===== src/rtl/uart8.sv =====
// uart8: full-duplex 8N1 UART with an independent transmitter and an oversampling receiver.
// Optional build macro UART8_RX_MAJORITY_EN: every RX sample becomes a 2-of-3 vote around the bit centre.
module uart8 #(
    parameter int CLOCK_RATE         = 12000000,
    parameter int BAUD_RATE          = 9600,
    parameter int RX_OVERSAMPLE_RATE = 16
) (
    input  logic       clk,
    input  logic       reset,
    input  logic       rxEn,
    input  logic       rxIn,
    output logic       rxBusy,
    output logic       rxDone,
    output logic       rxErr,
    output logic [7:0] rxOut,
    input  logic       txEn,
    input  logic       txStart,
    input  logic [7:0] txIn,
    output logic       txBusy,
    output logic       txDone,
    output logic       txOut
);
    localparam int TX_DIV = CLOCK_RATE / BAUD_RATE;
    localparam int RX_DIV = CLOCK_RATE / (BAUD_RATE * RX_OVERSAMPLE_RATE);
    localparam int TX_CW  = (TX_DIV > 1) ? $clog2(TX_DIV) : 1;
    localparam int RX_DW  = (RX_DIV > 1) ? $clog2(RX_DIV) : 1;
    localparam int OS_W   = $clog2(RX_OVERSAMPLE_RATE);
`ifdef UART8_RX_MAJORITY_EN
    localparam int SAMPLE_LAG = 1;
`else
    localparam int SAMPLE_LAG = 0;
`endif
    localparam logic [TX_CW-1:0] TX_LAST    = TX_CW'(TX_DIV - 1);
    localparam logic [RX_DW-1:0] RX_LAST    = RX_DW'(RX_DIV - 1);
    localparam logic [OS_W-1:0]  OS_LAST    = OS_W'(RX_OVERSAMPLE_RATE - 1);
    localparam logic [OS_W-1:0]  START_LAST = OS_W'(RX_OVERSAMPLE_RATE / 2 - 1 + SAMPLE_LAG);

    // ---------------- transmitter ----------------
    typedef enum logic [2:0] {TX_IDLE, TX_START, TX_DATA, TX_STOP, TX_DONE} txState_t;

    txState_t         txStateReg, txStateNext;
    logic [TX_CW-1:0] txCntReg, txCntNext;
    logic [2:0]       txBitReg, txBitNext;
    logic [7:0]       txShiftReg, txShiftNext;
    logic             txOutReg, txOutNext;
    logic             txBusyReg, txBusyNext;
    logic             txDoneReg, txDoneNext;

    always_ff @(posedge clk) begin
        if (reset) begin
            txStateReg <= TX_IDLE;
            txCntReg   <= '0;
            txBitReg   <= '0;
            txShiftReg <= '0;
            txOutReg   <= 1'b1;
            txBusyReg  <= 1'b0;
            txDoneReg  <= 1'b0;
        end else begin
            txStateReg <= txStateNext;
            txCntReg   <= txCntNext;
            txBitReg   <= txBitNext;
            txShiftReg <= txShiftNext;
            txOutReg   <= txOutNext;
            txBusyReg  <= txBusyNext;
            txDoneReg  <= txDoneNext;
        end
    end

    // The line level is registered from the current state, so each bit
    // appears on txOut one clock after the state that owns it is entered.
    always_comb begin
        txStateNext = txStateReg;
        txCntNext   = txCntReg;
        txBitNext   = txBitReg;
        txShiftNext = txShiftReg;
        txOutNext   = 1'b1;
        txBusyNext  = txBusyReg;
        txDoneNext  = txDoneReg;
        if (!txEn) begin
            txStateNext = TX_IDLE;
            txCntNext   = '0;
            txBitNext   = '0;
            txBusyNext  = 1'b0;
            txDoneNext  = 1'b0;
        end else begin
            case (txStateReg)
                TX_IDLE, TX_DONE: begin
                    if (txStart) begin
                        txStateNext = TX_START;
                        txShiftNext = txIn;
                        txCntNext   = '0;
                        txBitNext   = '0;
                        txBusyNext  = 1'b1;
                        txDoneNext  = 1'b0;
                    end
                end
                TX_START: begin
                    txOutNext = 1'b0;
                    if (txCntReg == TX_LAST) begin
                        txCntNext   = '0;
                        txStateNext = TX_DATA;
                    end else begin
                        txCntNext = txCntReg + 1'b1;
                    end
                end
                TX_DATA: begin
                    txOutNext = txShiftReg[0];
                    if (txCntReg == TX_LAST) begin
                        txCntNext   = '0;
                        txShiftNext = {1'b0, txShiftReg[7:1]};
                        txBitNext   = txBitReg + 3'd1;
                        if (txBitReg == 3'd7) begin
                            txStateNext = TX_STOP;
                        end
                    end else begin
                        txCntNext = txCntReg + 1'b1;
                    end
                end
                TX_STOP: begin
                    txOutNext = 1'b1;
                    if (txCntReg == TX_LAST) begin
                        txCntNext   = '0;
                        txStateNext = TX_DONE;
                        txBusyNext  = 1'b0;
                        txDoneNext  = 1'b1;
                    end else begin
                        txCntNext = txCntReg + 1'b1;
                    end
                end
                default: txStateNext = TX_IDLE;
            endcase
        end
    end

    assign txOut  = txOutReg;
    assign txBusy = txBusyReg;
    assign txDone = txDoneReg;

    // ---------------- receiver ----------------
    typedef enum logic [1:0] {RX_IDLE, RX_START, RX_DATA, RX_STOP} rxState_t;

    logic             rxSync1Reg, rxSync2Reg;
    logic [RX_DW-1:0] rxDivReg;
    logic             rxTick;
    logic             rxSample;
    rxState_t         rxStateReg, rxStateNext;
    logic [OS_W-1:0]  rxTickCntReg, rxTickCntNext;
    logic [2:0]       rxBitReg, rxBitNext;
    logic [7:0]       rxShiftReg, rxShiftNext;
    logic [7:0]       rxOutReg, rxOutNext;
    logic             rxBusyReg, rxBusyNext;
    logic             rxDoneReg, rxDoneNext;
    logic             rxErrReg, rxErrNext;

    assign rxTick = (rxDivReg == RX_LAST);

`ifdef UART8_RX_MAJORITY_EN
    // Line values at the two previous ticks; the vote lands one tick after the centre.
    logic [1:0] rxHistReg;
    always_ff @(posedge clk) begin
        if (reset) begin
            rxHistReg <= 2'b11;
        end else if (rxTick) begin
            rxHistReg <= {rxHistReg[0], rxSync2Reg};
        end
    end
    assign rxSample = (rxSync2Reg & rxHistReg[0]) | (rxSync2Reg & rxHistReg[1]) |
                      (rxHistReg[0] & rxHistReg[1]);
`else
    assign rxSample = rxSync2Reg;
`endif

    always_ff @(posedge clk) begin
        if (reset) begin
            rxSync1Reg   <= 1'b1;
            rxSync2Reg   <= 1'b1;
            rxDivReg     <= '0;
            rxStateReg   <= RX_IDLE;
            rxTickCntReg <= '0;
            rxBitReg     <= '0;
            rxShiftReg   <= '0;
            rxOutReg     <= '0;
            rxBusyReg    <= 1'b0;
            rxDoneReg    <= 1'b0;
            rxErrReg     <= 1'b0;
        end else begin
            rxSync1Reg   <= rxIn;
            rxSync2Reg   <= rxSync1Reg;
            rxDivReg     <= rxTick ? '0 : rxDivReg + 1'b1;
            rxStateReg   <= rxStateNext;
            rxTickCntReg <= rxTickCntNext;
            rxBitReg     <= rxBitNext;
            rxShiftReg   <= rxShiftNext;
            rxOutReg     <= rxOutNext;
            rxBusyReg    <= rxBusyNext;
            rxDoneReg    <= rxDoneNext;
            rxErrReg     <= rxErrNext;
        end
    end

    always_comb begin
        rxStateNext   = rxStateReg;
        rxTickCntNext = rxTickCntReg;
        rxBitNext     = rxBitReg;
        rxShiftNext   = rxShiftReg;
        rxOutNext     = rxOutReg;
        rxBusyNext    = rxBusyReg;
        rxDoneNext    = rxDoneReg;
        rxErrNext     = rxErrReg;
        if (!rxEn) begin
            rxStateNext   = RX_IDLE;
            rxTickCntNext = '0;
            rxBitNext     = '0;
            rxBusyNext    = 1'b0;
            rxDoneNext    = 1'b0;
            rxErrNext     = 1'b0;
        end else if (rxTick) begin
            case (rxStateReg)
                RX_IDLE: begin
                    if (!rxSync2Reg) begin
                        rxStateNext   = RX_START;
                        rxTickCntNext = '0;
                        rxBusyNext    = 1'b1;
                        rxDoneNext    = 1'b0;
                        rxErrNext     = 1'b0;
                    end
                end
                RX_START: begin
                    if (rxTickCntReg == START_LAST) begin
                        rxTickCntNext = '0;
                        rxBitNext     = '0;
                        if (rxSample) begin
                            rxStateNext = RX_IDLE;
                            rxBusyNext  = 1'b0;
                        end else begin
                            rxStateNext = RX_DATA;
                        end
                    end else begin
                        rxTickCntNext = rxTickCntReg + 1'b1;
                    end
                end
                RX_DATA: begin
                    if (rxTickCntReg == OS_LAST) begin
                        rxTickCntNext = '0;
                        rxShiftNext   = {rxSample, rxShiftReg[7:1]};
                        rxBitNext     = rxBitReg + 3'd1;
                        if (rxBitReg == 3'd7) begin
                            rxStateNext = RX_STOP;
                        end
                    end else begin
                        rxTickCntNext = rxTickCntReg + 1'b1;
                    end
                end
                RX_STOP: begin
                    if (rxTickCntReg == OS_LAST) begin
                        rxTickCntNext = '0;
                        rxStateNext   = RX_IDLE;
                        rxBusyNext    = 1'b0;
                        if (rxSample) begin
                            rxOutNext  = rxShiftReg;
                            rxDoneNext = 1'b1;
                        end else begin
                            rxErrNext = 1'b1;
                        end
                    end else begin
                        rxTickCntNext = rxTickCntReg + 1'b1;
                    end
                end
                default: rxStateNext = RX_IDLE;
            endcase
        end
    end

    assign rxBusy = rxBusyReg;
    assign rxDone = rxDoneReg;
    assign rxErr  = rxErrReg;
    assign rxOut  = rxOutReg;

endmodule


===== config.mk =====
export PLATFORM = asap7
export DESIGN_NAME = uart8
export DESIGN_NICKNAME = d
export VERILOG_FILES = /design/src/rtl/uart8.sv
export SDC_FILE = /design/constraint.sdc
export NUM_CORES = 1
export LEC_CHECK = 0
export BUFFER_PORTS_ARGS = -buffer_cell BUFx2_ASAP7_75t_R
export CORE_MARGIN = 1.5
export CORE_UTILIZATION = 55
export CORNER = TC
export CTS_CLUSTER_SIZE = 14
export DETAILED_ROUTE_END_ITERATION = 10
export PLACE_DENSITY = 0.82
export SYNTH_ARGS = -nofsm -noshare
export SYNTH_HDL_FRONTEND = slang
export SYNTH_SLANG_ARGS = --single-unit

===== constraint.sdc =====
# times in ps, capacitances in fF
create_clock -name clk -period 730 [get_ports clk]
set_clock_uncertainty 20 [all_clocks]
set_input_delay 73 -clock clk [delete_from_list [all_inputs] [get_ports clk]]
set_output_delay 73 -clock clk [all_outputs]
set_load 2 [all_outputs]

==> out/metrics.cfg, run 1 <==
[clocking]
cts_tree=done
clk_latency_ps=66
root_buffer=BUFx2
clock-sinks=65
clk_pin_slew_ps=37
clk_path_buf_depth=2
hold_buffers=0
cts_made_buffers=9
cts_setup_buffers=0
h-tree-depth=3
cts_resized=0

[detailed_routing]
m4_length_um=67
drc=0
ant_nets=0
wl_per_cell_um=1.72
first_pass_iters=4
first_iter_violations=119
avgViaCountPerCell=7.01
drt-m2-wl_um=313
wl_um=831
vias=3387
dr_wl_m3_um=425

[synthesis]
yosys.area_share.xor_xnor_pct=2.94
synth_cells=389
yosys.area_share.adder_pct=0
yosysSeqAreaShare_pct=38.7
synth_area_leader_cell=DFFHQNx1
synth_top_area_share_pct=38.7
synth_flop_cell=DFFHQNx1
ys_async_sr_fraction_pct=0
synth-simple-area-share_pct=34.4
syn-mean-instance-area_sq_um=0.126
synth_comb_area_leader=simple AND/OR/NAND/NOR gates
synth-compound-area-share_pct=17.0
synthTopCellsByCount=DFFHQNx1 (65), INVx1 (45), OR3x1 (31)
yosysMostFrequentCell=DFFHQNx1
ys_types=29
yosys-top-cells-area=DFFHQNx1 (39%), OR3x1 (5.5%), NAND2x1 (5.2%)
ys_warn_count=1
syn_nets=403
ys_ff_latch=65
syn_area_sq_um=49.0

[sta]
max_freq_mhz=2680
hold_violations=0
setup_viol=0
fin_crit_sh_pct=51.2
fin_hold_ws_ps=12.3
finalSetupTns_ps=0
drv_slew=0
rsz0062_at_grt=no
post-route-min-period_ps=374
slew_headroom_pct=51.8
worstMarginPinSlew_ps=154

[power_and_ir_drop]
vdd_drop_max_mv=1.08
power_density_mw_per_mm2=3550
power.total_uw=189
power.leakage_uw=0.0467

[grt]
grt_first_pass_wirelength_um=1400
grt_use_total_pct=6.87
grt_max_degree=25
grt_pass1_vias=3248
grt_overflow=0

[setup_path]
critPathArrivalTime_ps=407
reg2reg_depth=5
end_kind=flop
cp-start-kind=flop
path_class=reg2reg
path_max_fanout=21
required_ps=763

[floorplanning]
start_util_pct=56.8
io_pins=28
num_rows=34
fp.dieArea_sq_um=155
die_y_um=12.4
core_sq_um=86.3
fp.dieW_um=12.4

[layout]
syn2layout_area_growth_pct=8.30
drive_gt1_share_pct=26.3
antenna_cells=0
multi_input_area_sq_um=26.6
fin_nets=424
fill_cells=455
seq_area_sq_um=19.0

[outcome]
status=finished, final reports clean

[placement]
hpwl_um=617
place.gp.congestion=0.535
portBuffers=27

[flow_run]
drv_cap=0

[worst_hold_path]
hold_class=in2reg
hold_depth=3

where the power goes:
group	internal [uW]	switching, uW	leakage [uW]
Sequential	107	2.67	0.0143
Combinational	7.20	9.86	0.0311
Clock	17.8	43.7	0.00140
Total	132	56.3	0.0467
cells by family after synthesis:
group,Yosys count
AOI/OAI and AO/OA,72
and+or+nand+nor,180
DFF,65
xor gates and xnor gates,9
buffers and inverters,63
critical path: stages, from the launching register on:
cell and delay, ps:
DFFHQNx1 116, NAND2x1 64, AOI21x1 40, OR5x1 63, XOR2x2 38, AND2x2 19
per-stage QoR:
step	cells	utilization (%)	worst slack, ps	area [sq um]
finish	483	61.6	356	53.1
global route	483	61.6	344	53.1
CTS	482	61.5	357	53.0
detailed placement	466	59.7	345	51.5
global placement	466	59.7	350	51.5
floorplan	389	-	422	49.0
sequential cells by signal (all words and copies together) (netlist names):
signal,flops
rxSync1Reg,1
txBusy,1
rxBusy,1
rxDivReg,7
rxTickCntReg,4
txCntReg,11
rxDone,1
txDone,1
rxSample,1
rxErr,1
rxStateReg,2
rxBitReg,3
rxShiftReg,8
txStateReg,3
txShiftReg,8
rxOut,8
txBitReg,3
txOut,1
cell type report:
cell class	count	area share (%)
Multi-Input combinational cell	261	50.2
Sequential cell	65	35.7
Inverter	45	3.71
Timing Repair Buffer	28	3.84
Clock inverter	7	1.62
Tap cell	68	3.73
Clock buffer	9	1.24
worst paths after layout:
| check | from | to | slack [ps] |
|---|---|---|---|
| min reg2reg | rxSync1Reg | rxSample | 26 |
| max reg2reg | txStateReg[1] | txCntReg[8] | 356 |
| min | txStart | txStateReg[2] | 12 |
| max | txStateReg[1] | txCntReg[8] | 356 |
layer usage:
metal	track usage, %	vias to the layer above	part of all wire [%]
M2	14.7	1790	38
M6	0	0	0
M1	-	1405	-
M7	0	-	0
M4	2.41	24	8.1
M3	14.3	168	51
M5	1.94	0	3.0
cells in the final DEF, fill, tap and decap left out, types with 9 or more instances in the layout:
| cell | Yosys | final |
|---|---|---|
| AND2x2 | 20 | 20 |
| NOR2x1 | 14 | 14 |
| OAI21x1 | 17 | 17 |
| DFFHQNx1 | 65 | 65 |
| AND3x1 | 22 | 22 |
| NAND2x1 | 29 | 29 |
| BUFx2 | 15 | 37 |
| AO21x1 | 20 | 20 |
| AOI211x1 | 9 | 9 |
| OR3x1 | 31 | 31 |
| OR4x1 | 13 | 13 |
| AND4x1 | 15 | 15 |
| OR2x2 | 17 | 17 |
| INVx1 | 45 | 45 |
Note: power is estimated with default switching activity, not from simulation.
==> inputs of run 2 (changes only) <==
==> constraint.sdc (replaced) <==
# times in ps, capacitances in fF
create_clock -name clk -period 390 [get_ports clk]
set_clock_uncertainty 20 [all_clocks]
set_input_delay 39 -clock clk [delete_from_list [all_inputs] [get_ports clk]]
set_output_delay 39 -clock clk [all_outputs]
set_load 2 [all_outputs]
==> out/metrics.cfg, run 2 (synthesis gave the netlist of run 1 again) <==
[layout]
largest_reg_flops=11  ; unchanged
drive_gt1_share_pct=29.3  ; was 26.3%
regMostFlops=txCntReg  ; unchanged
stdcell_count=501  ; was 483
syn2layout_area_growth_pct=11.1  ; was 8.30%
antenna_cells=0  ; unchanged
mostFrequentLayoutCells=DFFHQNx1 (65), BUFx2 (50), INVx1 (45)  ; was DFFHQNx1 (65), INVx1 (45), BUFx2 (37)
fin_nets=442  ; was 424
final_common_cell=DFFHQNx1  ; unchanged
fill_cells=428  ; was 455

[setup_path]
cp-startpoint=txStateReg[1]  ; unchanged
end_kind=flop  ; unchanged
critPathArrivalTime_ps=384  ; was 407 ps
reg2reg_from=txStateReg[1]  ; unchanged
path_max_fanout=16  ; was 21
path_class=reg2reg  ; unchanged
required_ps=438  ; was 763 ps
cp-start-kind=flop  ; unchanged

[sta]
rsz0062_at_grt=no  ; unchanged
post-route-min-period_ps=337  ; was 374 ps
worstMarginPinSlew_ps=98.9  ; was 154 ps
setup_viol=0  ; unchanged
max_freq_mhz=2970  ; was 2680 MHz
drv_slew=0  ; unchanged
fin_crit_sh_pct=86.3  ; was 51.2%
hold_violations=0  ; unchanged
finalSetupTns_ps=0  ; unchanged
slew_headroom_pct=69.1  ; was 51.8%

[detailed_routing]
ant_nets=0  ; unchanged
first_iter_violations=90  ; was 119
drc=0  ; unchanged
wl_per_cell_um=1.66  ; was 1.72 um
wl_um=830  ; was 831 um
first_pass_iters=4  ; unchanged
vias=3487  ; was 3,387
avgViaCountPerCell=6.96  ; was 7.01

[floorplanning]
fp.dieArea_sq_um=155  ; unchanged
fp.dieW_um=12.4  ; unchanged
num_rows=34  ; unchanged
start_util_pct=56.8  ; unchanged
die_y_um=12.4  ; unchanged
io_pins=28  ; unchanged
core_sq_um=86.3  ; unchanged

[clocking]
clk_latency_ps=67  ; was 66 ps
cts_tree=done  ; unchanged
cts_made_buffers=9  ; unchanged
cts_setup_buffers=0  ; unchanged
clk_pin_slew_ps=41  ; was 37 ps
root_buffer=BUFx2  ; unchanged
clk_path_buf_depth=2  ; unchanged
clock-sinks=65  ; unchanged
h-tree-depth=3  ; unchanged
cts_resized=0  ; unchanged

[worst_hold_path]
hold_class=in2reg  ; unchanged
hold_start=txIn[4]  ; was txStart

[grt]
grt_overflow=0  ; unchanged
grt_max_degree=24  ; was 25
grt_use_total_pct=6.88  ; was 6.87%
grt_first_pass_wirelength_um=1410  ; was 1400 um
grt_pass1_vias=3278  ; was 3,248

[power_and_ir_drop]
vdd_drop_max_mv=1.79  ; was 1.08 mV
power_density_mw_per_mm2=6580  ; was 3550 mW/mm^2
power.leakage_uw=0.0485  ; was 0.0467 uW

[placement]
place.gp.congestion=0.529  ; was 0.535
portBuffers=27  ; unchanged
dp.cells=471  ; was 466
hpwl_um=596  ; was 617 um

[outcome]
status=finished, final reports clean  ; unchanged

[flow_run]
drv_cap=0  ; unchanged

run 2: cell count changes in the layout (fill, tap and decap cells not counted):
cell | before | now
BUFx3 | 0 | 5
BUFx2 | 37 | 50
run 2: worst paths after layout:
path,endpoint,slack [ps],cells past startpoint
setup / recovery,txShiftReg[6],53,6
hold / removal,txShiftReg[4],3,4
setup reg to reg,txShiftReg[6],53,6
hold reg to reg,rxSample,26,1
run 2: power breakdown:
group	switching, uW	internal (uW)	total (uW)
clock	84.1	33.4	117
combinational	19.8	15.8	35.7
sequential	4.47	201	205
run 2: through the flow:
step	setup WS, ps	total power, uW	instance area [sq um]	utilization [%]	hold slack (ps)
2_1_floorplan	81.7	241	49.0	-	25.7
3_3_place_gp	70.9	247	51.9	60.2	26.4
3_5_place_dp	66.0	247	51.9	60.2	27.1
4_1_cts	56.7	358	54.3	62.9	0.165
5_1_grt	43.3	368	54.5	63.2	0.00328
6_report	53.4	358	54.5	63.2	2.88
run 2: repair_timing:
item,in CTS,in global routing
setup endpoints to repair,0,0
hold buffers,11,3
endpoints found under the hold margin,14,3
run 2: final cells by class:
class / count / area (sq um) / area share, %
inverter: 45 / 1.97 / 3.61
clock buffer: 9 / 0.656 / 1.20
timing repair buffer: 46 / 3.43 / 6.29
tap: 68 / 1.98 / 3.64
multi-input combinational: 261 / 26.6 / 48.9
clock inverter: 7 / 0.860 / 1.58
sequential: 65 / 19.0 / 34.8
run 2: layer usage:
metal | vias up | wire length (um) | track usage [%]
M1 | 1441 | - | -
M2 | 1823 | 332 | 15.9
M3 | 197 | 395 | 13.5
M4 | 26 | 70 | 1.62
M5 | 0 | 31 | 2.56
M6 | 0 | 0 | 0
M7 | - | 0 | 0
run 2: worst max-delay path, cell delays in order, from the launching register on:
cell and delay [ps]:
DFFHQNx1 77, BUFx3 42, OR2x2 47, AO21x1 53, NAND2x2 43, AOI211x1 27
BUFx2 25
==> inputs of run 3 (changes only) <==
--- a/config.mk
+++ b/config.mk
@@ -7,11 +7,11 @@
 export LEC_CHECK = 0
 export BUFFER_PORTS_ARGS = -buffer_cell BUFx2_ASAP7_75t_R
 export CORE_MARGIN = 1.5
-export CORE_UTILIZATION = 55
+export CORE_UTILIZATION = 30
 export CORNER = TC
 export CTS_CLUSTER_SIZE = 14
 export DETAILED_ROUTE_END_ITERATION = 10
-export PLACE_DENSITY = 0.82
+export PLACE_DENSITY = 0.54
 export SYNTH_ARGS = -nofsm -noshare
 export SYNTH_HDL_FRONTEND = slang
 export SYNTH_SLANG_ARGS = --single-unit
==> constraint.sdc (replaced) <==
# times in ps, capacitances in fF
create_clock -name clk -period 410 [get_ports clk]
set_clock_uncertainty 20 [all_clocks]
set_input_delay 41 -clock clk [delete_from_list [all_inputs] [get_ports clk]]
set_output_delay 41 -clock clk [all_outputs]
set_load 2 [all_outputs]
==> out/metrics.cfg, run 3 (synthesis gave the netlist of run 1 again) <==
[detailed_routing]
wl_per_cell_um=1.75  ; was 1.66 um
avgViaCountPerCell=6.58  ; was 6.96
ant_nets=0  ; unchanged
dr_wl_m3_um=425  ; was 395 um
m4_length_um=68  ; was 70 um
drc=0  ; unchanged
vias=3380  ; was 3,487
first_pass_iters=3  ; was 4
first_iter_violations=112  ; was 90
wl_um=898  ; was 830 um
drt-m2-wl_um=386  ; was 332 um

[placement]
place.gp.congestion=0.520  ; was 0.529
hpwl_um=665  ; was 596 um
portBuffers=27  ; unchanged
dp_slack_ps=82.2  ; was 66.0 ps

[setup_path]
critPathArrivalTime_ps=364  ; was 384 ps
cp_cell_sequence=BUFx3, OR2x2, AO21x1, NAND2x2, AOI211x1  ; was BUFx3, OR2x2, AO21x1, NAND2x2, AOI211x1, BUFx2
path_class=reg2reg  ; unchanged
cp-start-kind=flop  ; unchanged
cp-startpoint=txStateReg[1]  ; unchanged
reg2reg_depth=5  ; was 6
worst_r2r_endpoint=txShiftReg[1]  ; was txShiftReg[6]
slowest_stage=DFFHQNx1  ; unchanged
path_max_fanout=13  ; was 16
reg2reg_from=txStateReg[1]  ; unchanged
endpoint=txShiftReg[1]  ; was txShiftReg[6]
required_ps=445  ; was 438 ps
regToRegSetupSlack_ps=81  ; was 53 ps
end_kind=flop  ; unchanged
critical_path.max_stage_delay_ps=81  ; was 77 ps

[power_and_ir_drop]
power_density_mw_per_mm2=6570  ; was 6580 mW/mm^2
power.leakage_uw=0.0482  ; was 0.0485 uW
vdd_drop_max_mv=2.00  ; was 1.79 mV

[clocking]
cts_made_buffers=9  ; unchanged
root_buffer=BUFx4  ; was BUFx2
h-tree-depth=3  ; unchanged
cts_tree=done  ; unchanged
clk_latency_ps=63  ; was 67 ps
clock-sinks=65  ; unchanged
clk_path_buf_depth=2  ; unchanged
cts_setup_buffers=0  ; unchanged
clk_pin_slew_ps=20  ; was 41 ps

[grt]
grt_first_pass_wirelength_um=1470  ; was 1410 um
grt_use_total_pct=4.57  ; was 6.88%
grt_overflow=0  ; unchanged
grt_max_degree=24  ; unchanged
grt_pass1_vias=3248  ; was 3,278

[layout]
mostFrequentLayoutCells=DFFHQNx1 (65), INVx1 (45), BUFx2 (34)  ; was DFFHQNx1 (65), BUFx2 (50), INVx1 (45)
fin_nets=433  ; was 442
final_common_cell=DFFHQNx1  ; unchanged
syn2layout_area_growth_pct=11.2  ; was 11.1%
regMostFlops=txCntReg  ; unchanged
largest_reg_flops=11  ; unchanged
drive_gt1_share_pct=27.5  ; was 29.3%
fill_cells=771  ; was 428
antenna_cells=0  ; unchanged

[floorplanning]
fp.dieArea_sq_um=249  ; was 155 sq um
io_pins=28  ; unchanged
fp.dieW_um=15.8  ; was 12.4 um
core_sq_um=158  ; was 86.3 sq um
die_y_um=15.8  ; was 12.4 um
num_rows=46  ; was 34
start_util_pct=31.0  ; was 56.8%

[sta]
finalSetupTns_ps=0  ; unchanged
drv_slew=0  ; unchanged
hold_violations=0  ; unchanged
worstMarginPinSlew_ps=97.9  ; was 98.9 ps
fin_crit_sh_pct=80.3  ; was 86.3%
rsz0062_at_grt=no  ; unchanged
slew_headroom_pct=69.4  ; was 69.1%
setup_viol=0  ; unchanged
worst_slack_ps=80.9  ; was 53.4 ps
post-route-min-period_ps=329  ; was 337 ps
max_freq_mhz=3040  ; was 2970 MHz

[worst_hold_path]
hold_class=in2reg  ; unchanged

[outcome]
status=finished, final reports clean  ; unchanged

[flow_run]
drv_cap=0  ; unchanged

==> run 3: final cells by class <==
cell class,count,area (sq um),share of cell area [%]
clock inverters,2,0.146,0.267
clock buffers,12,1.40,2.57
well taps,92,2.68,4.92
inverters,45,1.97,3.61
multi-input cells,261,26.6,48.8
flip-flops and latches,65,19.0,34.8
repair buffers,37,2.76,5.05
==> run 3: worst max-delay path, delay by kind of cell (launching register included) <==
kind,cells,cell delay (ps)
flip-flops,1,81
buffers and inverters,1,45
AND/OR/NAND/NOR,2,88
AO/OA/AOI/OAI,2,83
==> run 3: what timing repair did <==
| action | CTS | global route |
|---|---|---|
| resized for setup | 0 | 0 |
| endpoints found under the hold margin | 4 | 1 |
| hold buffers | 5 | 1 |
==> run 3: worst min path at each step <==
stage,from,to,slack [ps],cells after the start
finish,txStart,txStateReg[2],7,4
global route,txStart,txStateReg[2],4,4
CTS,txEn,txDone,0.4,3
detailed placement,rxSync1Reg,rxSample,27,1
global placement,rxSync1Reg,rxSample,26,1
floorplan,rxSync1Reg,rxSample,26,1
==> run 3: where the power goes <==
part	total [uW]	switching, uW	internal, uW	leakage (uW)
logic	32.8	18.6	14.1	0.0320
registers	196	4.30	192	0.0143
clock network	129	65.4	64.0	0.00191
==> run 3: stage by stage <==
| step | area, sq um | power (uW) | instances | utilization (%) | hold WS, ps |
|---|---|---|---|---|---|
| 4_1_cts | 54.5 | 362 | 513 | 34.4 | 0.364 |
| 6_report | 54.5 | 358 | 514 | 34.5 | 7.01 |
| 5_1_grt | 54.5 | 370 | 514 | 34.5 | 4.03 |
| 2_1_floorplan | 49.0 | 230 | 389 | - | 25.7 |
| 3_3_place_gp | 52.6 | 236 | 494 | 33.2 | 26.4 |
| 3_5_place_dp | 52.6 | 236 | 494 | 33.2 | 26.5 |
==> run 3: routing by layer <==
layer / vias up / global-route usage (%) / part of all wire [%]
M4: 13 / 2.47 / 7.6
M7: - / 0 / 0
M3: 125 / 8.59 / 47
M2: 1821 / 10.2 / 43
M5: 0 / 1.07 / 1.9
M6: 0 / 0 / 0
M1: 1421 / - / -
